File: config.mk
export PLATFORM = ihp-sg13g2
export DESIGN_NAME = phytx_sched
export DESIGN_NICKNAME = d
export VERILOG_FILES = /design/src/rtl/phytx_pkg.sv /design/src/rtl/phytx_rr_arb.sv /design/src/rtl/phytx_sched.sv
export SDC_FILE = /design/constraint.sdc
export NUM_CORES = 1
export LEC_CHECK = 0
export BUFFER_PORTS_ARGS = -buffer_cell sg13g2_buf_2
export CAP_MARGIN = 20
export CORE_MARGIN = 18
export CORE_UTILIZATION = 50
export DETAILED_ROUTE_END_ITERATION = 16
export GPL_TIMING_DRIVEN = 0
export PLACE_DENSITY = 0.82
export SYNTH_ARGS = -nofsm -noshare
export SYNTH_HDL_FRONTEND = slang
export SYNTH_SLANG_ARGS = --single-unit
File: constraint.sdc
create_clock -name clk_f -period 1.5 [get_ports clk_f]
set_clock_uncertainty 0.1 [all_clocks]
set_input_delay 0.075 -clock clk_f [delete_from_list [all_inputs] [get_ports clk_f]]
set_output_delay 0.075 -clock clk_f [all_outputs]
set_load 0.005 [all_outputs]
File: src/rtl/phytx_pkg.sv
// phytx_pkg: shared constants and encodings for the PHY transmit word scheduler
package phytx_pkg;
  localparam logic [31:0] COM_WORD_DEF = 32'hBCBCBCBC;
  typedef enum logic {TRAIN = 1'b0, ACTIVE = 1'b1} state_t;
  typedef enum logic [1:0] {NONE = 2'd0, R0 = 2'd1, R1 = 2'd2} owner_t;
endpackage

File: src/rtl/phytx_rr_arb.sv
// phytx_rr_arb: bounded-burst round-robin arbiter between two requesters
module phytx_rr_arb import phytx_pkg::*; #(
  parameter int BURST = 4
) (
  input  logic clk_f,
  input  logic reset,
  input  logic en,
  input  logic flush,
  input  logic req0,
  input  logic req1,
  output logic gnt0,
  output logic gnt1,
  output logic sel
);
  localparam int BW = $clog2(BURST + 1);
  owner_t owner;
  logic [BW-1:0] burst_cnt;
  logic rr_ptr;
  logic req_o, req_x, keep, any;
  // owner keeps the PHY while under its burst budget or uncontested; otherwise hand over
  always_comb begin
    req_o = owner == R1 ? req1 : req0;
    req_x = owner == R1 ? req0 : req1;
    keep  = owner != NONE && req_o && (burst_cnt < BW'(BURST) || !req_x);
    any   = req0 || req1;
    sel   = keep ? owner == R1 : owner != NONE ? owner == R0 : (rr_ptr ? req1 : !req0);
    gnt0  = en && any && !sel;
    gnt1  = en && any && sel;
  end
  // owner, burst length and round-robin pointer track the grant decisions
  always_ff @(posedge clk_f or posedge reset) begin
    if (reset) begin
      owner     <= NONE;
      burst_cnt <= '0;
      rr_ptr    <= 1'b0;
    end else if (flush) begin
      owner     <= NONE;
      burst_cnt <= '0;
    end else if (en) begin
      if (keep) begin
        burst_cnt <= (!req_x && burst_cnt == BW'(BURST)) ? '0 : burst_cnt + 1'b1;
      end else if (any) begin
        owner     <= sel ? R1 : R0;
        burst_cnt <= BW'(1);
        rr_ptr    <= !sel;
      end else begin
        owner     <= NONE;
        burst_cnt <= '0;
      end
    end
  end
endmodule

File: src/rtl/phytx_sched.sv
// phytx_sched: word scheduler feeding the PHY with training, skip and arbitrated data words
module phytx_sched import phytx_pkg::*; #(
  parameter int          TRAIN_LEN   = 16,
  parameter int          BURST       = 4,
  parameter int          SKIP_PERIOD = 64,
  parameter logic [31:0] COM_WORD    = phytx_pkg::COM_WORD_DEF
) (
  input  logic        clk_f,
  input  logic        reset,
  input  logic        retrain,
  input  logic        req0,
  input  logic [31:0] data0,
  input  logic        req1,
  input  logic [31:0] data1,
  output logic        gnt0,
  output logic        gnt1,
  output logic [31:0] data_out,
  output logic        valid_out,
  output logic        link_up
);
  localparam int TW = TRAIN_LEN > 1 ? $clog2(TRAIN_LEN) : 1;
  localparam int SW = $clog2(SKIP_PERIOD);
  state_t state;
  logic [TW-1:0] train_cnt;
  logic [SW-1:0] skip_cnt;
  logic skip, en, flush, a_gnt0, a_gnt1, sel;
  phytx_rr_arb #(.BURST(BURST)) u_arb (
    .clk_f(clk_f), .reset(reset), .en(en), .flush(flush),
    .req0(req0), .req1(req1), .gnt0(a_gnt0), .gnt1(a_gnt1), .sel(sel)
  );
  // arbitration only runs on ordinary ACTIVE cycles; grants are masked during reset
  always_comb begin
    skip  = skip_cnt == SW'(SKIP_PERIOD - 1);
    en    = state == ACTIVE && !retrain && !skip;
    flush = state == ACTIVE && retrain;
    gnt0  = a_gnt0 && !reset;
    gnt1  = a_gnt1 && !reset;
  end
  // link FSM with training/skip counters and the registered PHY word
  always_ff @(posedge clk_f or posedge reset) begin
    if (reset) begin
      state     <= TRAIN;
      train_cnt <= '0;
      skip_cnt  <= '0;
      data_out  <= '0;
      valid_out <= 1'b0;
      link_up   <= 1'b0;
    end else if (state == TRAIN) begin
      data_out  <= COM_WORD;
      valid_out <= 1'b1;
      if (retrain) begin
        train_cnt <= '0;
      end else if (train_cnt >= TW'(TRAIN_LEN - 1)) begin
        state     <= ACTIVE;
        train_cnt <= '0;
        skip_cnt  <= '0;
        link_up   <= 1'b1;
      end else begin
        train_cnt <= train_cnt + 1'b1;
      end
    end else if (retrain) begin
      state     <= TRAIN;
      train_cnt <= TW'(1);
      data_out  <= COM_WORD;
      valid_out <= 1'b1;
      link_up   <= 1'b0;
    end else if (skip) begin
      skip_cnt  <= '0;
      data_out  <= COM_WORD;
      valid_out <= 1'b1;
    end else begin
      skip_cnt  <= skip_cnt + 1'b1;
      data_out  <= !(a_gnt0 || a_gnt1) ? '0 : sel ? data1 : data0;
      valid_out <= a_gnt0 || a_gnt1;
    end
  end
endmodule

## Yosys cells after proc, flatten, opt, wreduce, memory -nomap -nowiden

Index checks and enable logic that the tools add are counted.

| storage, ports and cells | value |
|---|---|
| bits in registers | 51 |

| cells by class | value |
|---|---|
| $add $sub $neg | 3 |
| order comparisons | 2 |
| equality and inequality tests | 7 |
| mux-type cells | 40 |
| bitwise logic cells | 3 |
| reductions and logical operators | 28 |

Operators by type and width:

| cell | count |
|---|---|
| 32-bit 2-to-1 mux | 5 |
| 6-bit 2-to-1 mux | 5 |
| 1-bit 2-to-1 mux | 17 |
| 4-bit 2-to-1 mux | 4 |
| 3-bit 2-to-1 mux | 4 |
| 1-bit logical AND | 11 |
| 2-bit 2-to-1 mux | 5 |
| 2-bit nonzero test | 4 |
| 6-bit by 1-bit adder with 6-bit output, second input constant | 1 |
| 6-bit == test, second input constant | 1 |
| 1-bit zero test | 6 |
| 4-bit by 1-bit adder with 4-bit output, second input constant | 1 |
| 4-bit greater-or-equal comparator, second input constant | 1 |
| 2-bit inequality test, second input constant | 2 |
| 2-bit AND reduction | 2 |
| 4-bit AND reduction | 1 |
| 3-bit by 1-bit adder with 3-bit output, second input constant | 1 |
| 3-bit == test, second input constant | 1 |
| 1-bit logical OR | 3 |
| 3-bit less-than comparator, second input constant | 1 |
| 1-bit inverter | 3 |
| 3-bit AND reduction | 1 |
| 2-bit by 1-bit == test with 1-bit output, second input constant | 1 |
| 2-bit == test, second input constant | 1 |
| 2-bit by 1-bit inequality test with 1-bit output, second input constant | 1 |

## Logic depth before layout (Yosys ltp)

| depth | value |
|---|---|
| depth after elaboration | 13 |
| mapped depth | 7 |

## By module

From an unflattened synthesis, not the netlist that was laid out.

| second synthesis, totals | value |
|---|---|
| cell total of the unflattened synthesis | 269 |
| area, all modules | 4505.2 sq um |

Modules (own cells, without submodules):

| module | times used | cells an instance | area each (sq um) |
|---|---|---|---|
| phytx_sched | 1 | 206 | 3685.0 |
| phytx_rr_arb | 1 | 63 | 820.1 |

## Worst setup path after synthesis

Ideal clock, no wire load.

| timing path | value |
|---|---|
| path kind | flip-flop to flip-flop |
| start point | register skip_cnt[0] |
| end point | register data_out[1] |
| setup time | 0.123 ns |
| arrival | 0.881 ns |
| data required time | 1.277 ns |
| slack | 0.397 ns |
| stages on the path, launching flop included | 7 |
| path buffers | 1 |
| period minus slack after synthesis | 1.103 ns |
| cell sequence | dfrbpq_1 nand4_1 nor2_2 a21oi_2 nand2_2 buf_4 a21oi_1 |

| on the way | value |
|---|---|
| cells in the longest elaborated chain, start to end | 10 |
| elaborated cells on any way between the ends | 11 |
| classes of those cells | eq/ne: 1; mux: 4; reduce/logical: 6 |

Ends and longest elaborated chain:

| element | RTL line | text |
|---|---|---|
| from (decl) | phytx_sched.sv:25 | `logic [SW-1:0] skip_cnt;` |
| from (signal assigned) | phytx_sched.sv:72 | `skip_cnt <= skip_cnt + 1'b1;` |
| 6-bit == test (*) | phytx_sched.sv:33 | `skip = skip_cnt == SW'(SKIP_PERIOD - 1);` |
| 1-bit zero test | phytx_sched.sv:34 | `en = state == ACTIVE && !retrain && !skip;` |
| 1-bit logical AND | phytx_sched.sv:34 |  |
| 1-bit logical AND | phytx_rr_arb.sv:27, phytx_rr_arb.sv:28 |  |
| 1-bit logical AND (on tied branches) | phytx_rr_arb.sv:27, phytx_rr_arb.sv:28 |  |
| 1-bit logical OR | phytx_sched.sv:73 | `data_out <= !(a_gnt0 \|\| a_gnt1) ? '0 : sel ? data1 : data0;` |
| 32-bit 2-to-1 mux | phytx_sched.sv:73 |  |
| 32-bit 2-to-1 mux (*) | phytx_sched.sv:67 | `end else if (skip) begin` |
| 32-bit 2-to-1 mux (*) | phytx_sched.sv:61 | `end else if (retrain) begin` |
| 32-bit 2-to-1 mux (*) | phytx_sched.sv:48 | `end else if (state == TRAIN) begin` |
| to (signal assigned) | phytx_sched.sv:73 |  |
| to (decl) | phytx_sched.sv:17 | `output logic [31:0] data_out,` |

Mark *: on every way between the ends. The rest lies on a longest branch, timed or not.
A chain may end at the register's enable or synchronous reset.

## Final worst setup path

| timing path | value |
|---|---|
| start point | register u_arb.owner[0] |
| end point | register data_out[22] |

| on the way | value |
|---|---|
| cells in the longest elaborated chain, start to end | 13 |
| elaborated cells on any way between the ends | 20 |
| classes of those cells | eq/ne: 2; mux: 9; reduce/logical: 9 |

Ends and longest elaborated chain:

| element | RTL line | text |
|---|---|---|
| from (decl) | phytx_rr_arb.sv:16 | `owner_t owner;` |
| from (signal assigned) | phytx_rr_arb.sv:43 | `owner <= sel ? R1 : R0;` |
| 2-bit == test | phytx_rr_arb.sv:22, phytx_rr_arb.sv:23, phytx_rr_arb.sv:26 |  |
| 1-bit 2-to-1 mux | phytx_rr_arb.sv:23 | `req_x = owner == R1 ? req0 : req1;` |
| 1-bit zero test | phytx_rr_arb.sv:24 | `keep = owner != NONE && req_o && (burst_cnt < BW'(BURST) \|\| !req_x);` |
| 1-bit logical OR | phytx_rr_arb.sv:24 |  |
| 1-bit logical AND | phytx_rr_arb.sv:24 |  |
| 1-bit 2-to-1 mux (*) | phytx_rr_arb.sv:26 | `sel = keep ? owner == R1 : owner != NONE ? owner == R0 : (rr_ptr ? req1 : !req0);` |
| 1-bit zero test | phytx_rr_arb.sv:27 | `gnt0 = en && any && !sel;` |
| 1-bit logical AND | phytx_rr_arb.sv:27 |  |
| 1-bit logical OR | phytx_sched.sv:73 |  |
| 32-bit 2-to-1 mux (*) | phytx_sched.sv:73 |  |
| 32-bit 2-to-1 mux (*) | phytx_sched.sv:67 |  |
| 32-bit 2-to-1 mux (*) | phytx_sched.sv:61 |  |
| 32-bit 2-to-1 mux (*) | phytx_sched.sv:48 |  |

Marks and branches as above.

==> out/qor.txt <==
most used routing layer: Metal2
die area: 0.0170 mm²
Synth Instances: 268
GR Util Metal4: 0.935%
MaxCap Viol Count: 0
Startpoint Class: flip-flop
sequential element share of the synthesized area: 56.0%
CTS H-tree depth: 3
Initial Util: 52.2%
Skew-Pair Late Insertion Delay: 0.23 ns
# Taps: 0
Clk network pwr share: 19.1%
status: finished, violations left
Post-DRT Antenna Nets: 0
failing checks: hold timing
final wirelength: 14800 µm
I/O pins: 105
Logic pwr share: 19.3%
Starting DRT DRC Count: 313
Die Height: 130 µm
FF-to-FF End: data_out[22]$_DFF_PP0_
Flop pwr share: 61.6%
post-synth top area cell: dfrbpq_1
CP Capture Type: flip-flop
headroom to the max-slew limit: 89.5%
Net Sw Frac: 22.0%
Metal3 usage: 13.4%
Synth warnings: 1
DR pass1 iterations: 4
DRC: 0
# fillers: 306
Yosys cell types: 28
minimum hold slack: -0.00591 ns
pre-CTS setup slack: 0.0231 ns
Arr. time, crit path: 1.46 ns
largest buffer count on any clock path: 2
mean post-synth cell area: 16.6 µm²
DR vias/cell: 6.23
Die W: 130 µm
hold path start: data0[31]
first-pass GRT wire length: 20800 µm
GPL Wtd Cong: 0.574
Power per Cell Area: 432 mW/mm²
Psw: 0.652 mW
Slew Viols, Final: 0
Metal2 global-route usage: 33.6%
Reg2Reg Depth: 8
layout cell share with drive strength beyond 1: 28.0%
CP Max Fanout: 8
Port Buffers: 104
pins over their fanout limit: 0
Clock Sinks: 51
Hold Path Class: input pin to flip-flop
CTS tree: done
Worst VDD drop: 5.56 mV
n_diodes: 0
area share of the largest cell type after synthesis: 56.0%
Worst R2R Setup Slack: 0.04 ns
Net count, final: 548
#FFs+latches synth: 51
Area contributors post-synth: dfrbpq_1, nand3_1, nand2_1, a21oi_1, nor2_1
Num CTS Buffers: 9
Hold Path Sink: data_out[31]$_DFF_PP0_
Pwr Total: 2.96 mW
worst slew pin tran: 0.262 ns
initial antenna violation count: 0
setup_tns: 0 ns
core box area: 0.00853 mm²
max frequency: 683 MHz
floorplan row count: 24
Hold Crit Depth: 3
total grt overflow: 0
RR Startpoint: u_arb.owner[0]$_DFFE_PP0P_
syn nets: 337
final worst path period share: 97.6%
largest net degree at the start of global routing: 9
vias in the first global route: 2711
Required @ worst endpoint: 1.49 ns
P_int: 2.31 mW
hold violation count in the final report: 1
mapped cell area: 0.00446 mm²
Final setup viols: 0
Area Overhead vs Synth: 54.0%
clock edge transition at the registers on the reported setup and hold paths: 0.06 ns
Vias: 3001
min cycle time layout: 1.46 ns
Leak: 168 nW
WS Path Type: flip-flop to flip-flop
WL/cell: 30.7 µm
clk root buf: buf_4
setup slack after layout: 0.0366 ns
hpwl dp: 8950 µm
Total Routing Usage GR: 11.3%
[flip-flops by register name (all words and copies together) (netlist names)]
name             count
data_out            32
link_up              1
skip_cnt             6
state                1
train_cnt            4
u_arb.burst_cnt      3
u_arb.owner          2
u_arb.rr_ptr         1
valid_out            1
[worst max-delay path, cell delays in order, from the launching register on]
cell	delay, ns
dfrbpq_2	0.22
buf_1	0.09
nor2b_2	0.07
nor3_2	0.05
nor3_2	0.22
buf_1	0.17
buf_1	0.19
nand2_1	0.09
a21oi_1	0.13
[layout make-up]
cell class / count / area, µm² / share of cell area [%]
clock inverters: 5 / 27.2 / 0.397
plain buffers: 18 / 147 / 2.14
clock buffers: 9 / 131 / 1.90
inverters: 12 / 65.3 / 0.952
flip-flops and latches: 51 / 2500 / 36.5
repair buffers: 200 / 2220 / 32.3
multi-input cells: 187 / 1770 / 25.8
[power groups by stage]
stage / Sequential (mW) / Combinational [mW] / Clock [mW]
after floorplan: 1.84 / 0.257 / 0
after global placement: 1.85 / 0.366 / 0
after detailed placement: 1.84 / 0.411 / 0
after CTS: 1.82 / 0.515 / 0.543
after global routing: 1.83 / 0.613 / 0.622
final: 1.82 / 0.573 / 0.567
[cells in the mapped netlist]
master,count
a21o_1,5
a21oi_1,15
a21oi_2,1
a22oi_1,7
and3_1,2
buf_1,12
buf_2,5
buf_4,1
dfrbpq_1,51
inv_1,12
mux2_1,3
mux2_2,1
nand2_1,35
nand2_2,1
nand2b_1,9
nand3_1,63
nand3b_1,2
nand4_1,5
nor2_1,13
nor2_2,1
nor2b_1,2
nor3_1,6
nor3_2,1
o21ai_1,8
or2_1,1
or3_1,2
xnor2_1,3
xor2_1,1
[logic make-up (layout without fill, tap and decap cells)]
group                  after synthesis  after routing  share of synthesized area (%)
buffers and inverters               30            244                           4.76
XOR/XNOR                             4              4                           1.30
AND/OR/NAND/NOR                    143            143                           28.1
flip-flops                          51             51                           56.0
AO/OA/AOI/OAI                       36             36                           8.13
multiplexers                         4              4                           1.67
[per-stage QoR]
stage | cell area [µm²] | util (%) | instances
floorplan | 4460 | - | 268
global placement | 5400 | 63.3 | 372
detailed placement | 5580 | 65.3 | 396
CTS | 6780 | 79.4 | 474
global route | 6860 | 80.4 | 482
finish | 6860 | 80.4 | 482
[worst max-delay path by stage]
stage                                from                        endpoint  slack [ns]  cells past startpoint
2_1_floorplan                       reset           data_out[0]$_DFF_PP0_        0.22                      1
3_3_place_gp                        reset  u_arb.burst_cnt[0]$_DFFE_PP0P_       -0.17                      2
3_5_place_dp      skip_cnt[0]$_DFFE_PP0P_          data_out[17]$_DFF_PP0_        0.02                      7
4_1_cts           skip_cnt[0]$_DFFE_PP0P_          data_out[17]$_DFF_PP0_       0.003                      7
5_1_grt           skip_cnt[1]$_DFFE_PP0P_                            gnt1       -0.04                      7
6_report       u_arb.owner[0]$_DFFE_PP0P_          data_out[22]$_DFF_PP0_        0.04                      8
[cells in the final DEF (no fill, tap or decap)]
cell type / count
nor3_2: 3
inv_1: 17
dfrbpq_1: 48
o21ai_1: 8
buf_2: 113
a22oi_1: 7
nor3_1: 4
a21oi_2: 2
a21oi_1: 14
nor2_2: 1
dlygate4sd3_1: 63
nand3b_1: 2
nor2_1: 13
nand2b_1: 9
nand3_1: 63
xor2_1: 1
or2_1: 1
nand2_2: 1
nand2_1: 35
and3_1: 2
xnor2_1: 3
mux2_1: 3
dfrbpq_2: 3
nor2b_2: 1
mux2_2: 1
nor2b_1: 1
buf_1: 41
buf_4: 10
or3_1: 2
a21o_1: 5
nand4_1: 5
[layer usage]
layer | share of wire (%) | routed length, µm | up-vias
Metal5 | 0.22 | 33 | -
Metal4 | 10 | 1500 | 8
Metal3 | 35 | 5150 | 190
Metal2 | 55 | 8130 | 1407
Metal1 | - | - | 1396
[what timing repair did]
action	CTS	global route
hold buffers	64	0
endpoints found under the hold margin	32	0
gates resized for setup	0	10
endpoints found under the setup margin	0	31
setup buffers	0	9
(Power assumes the default switching activity.)
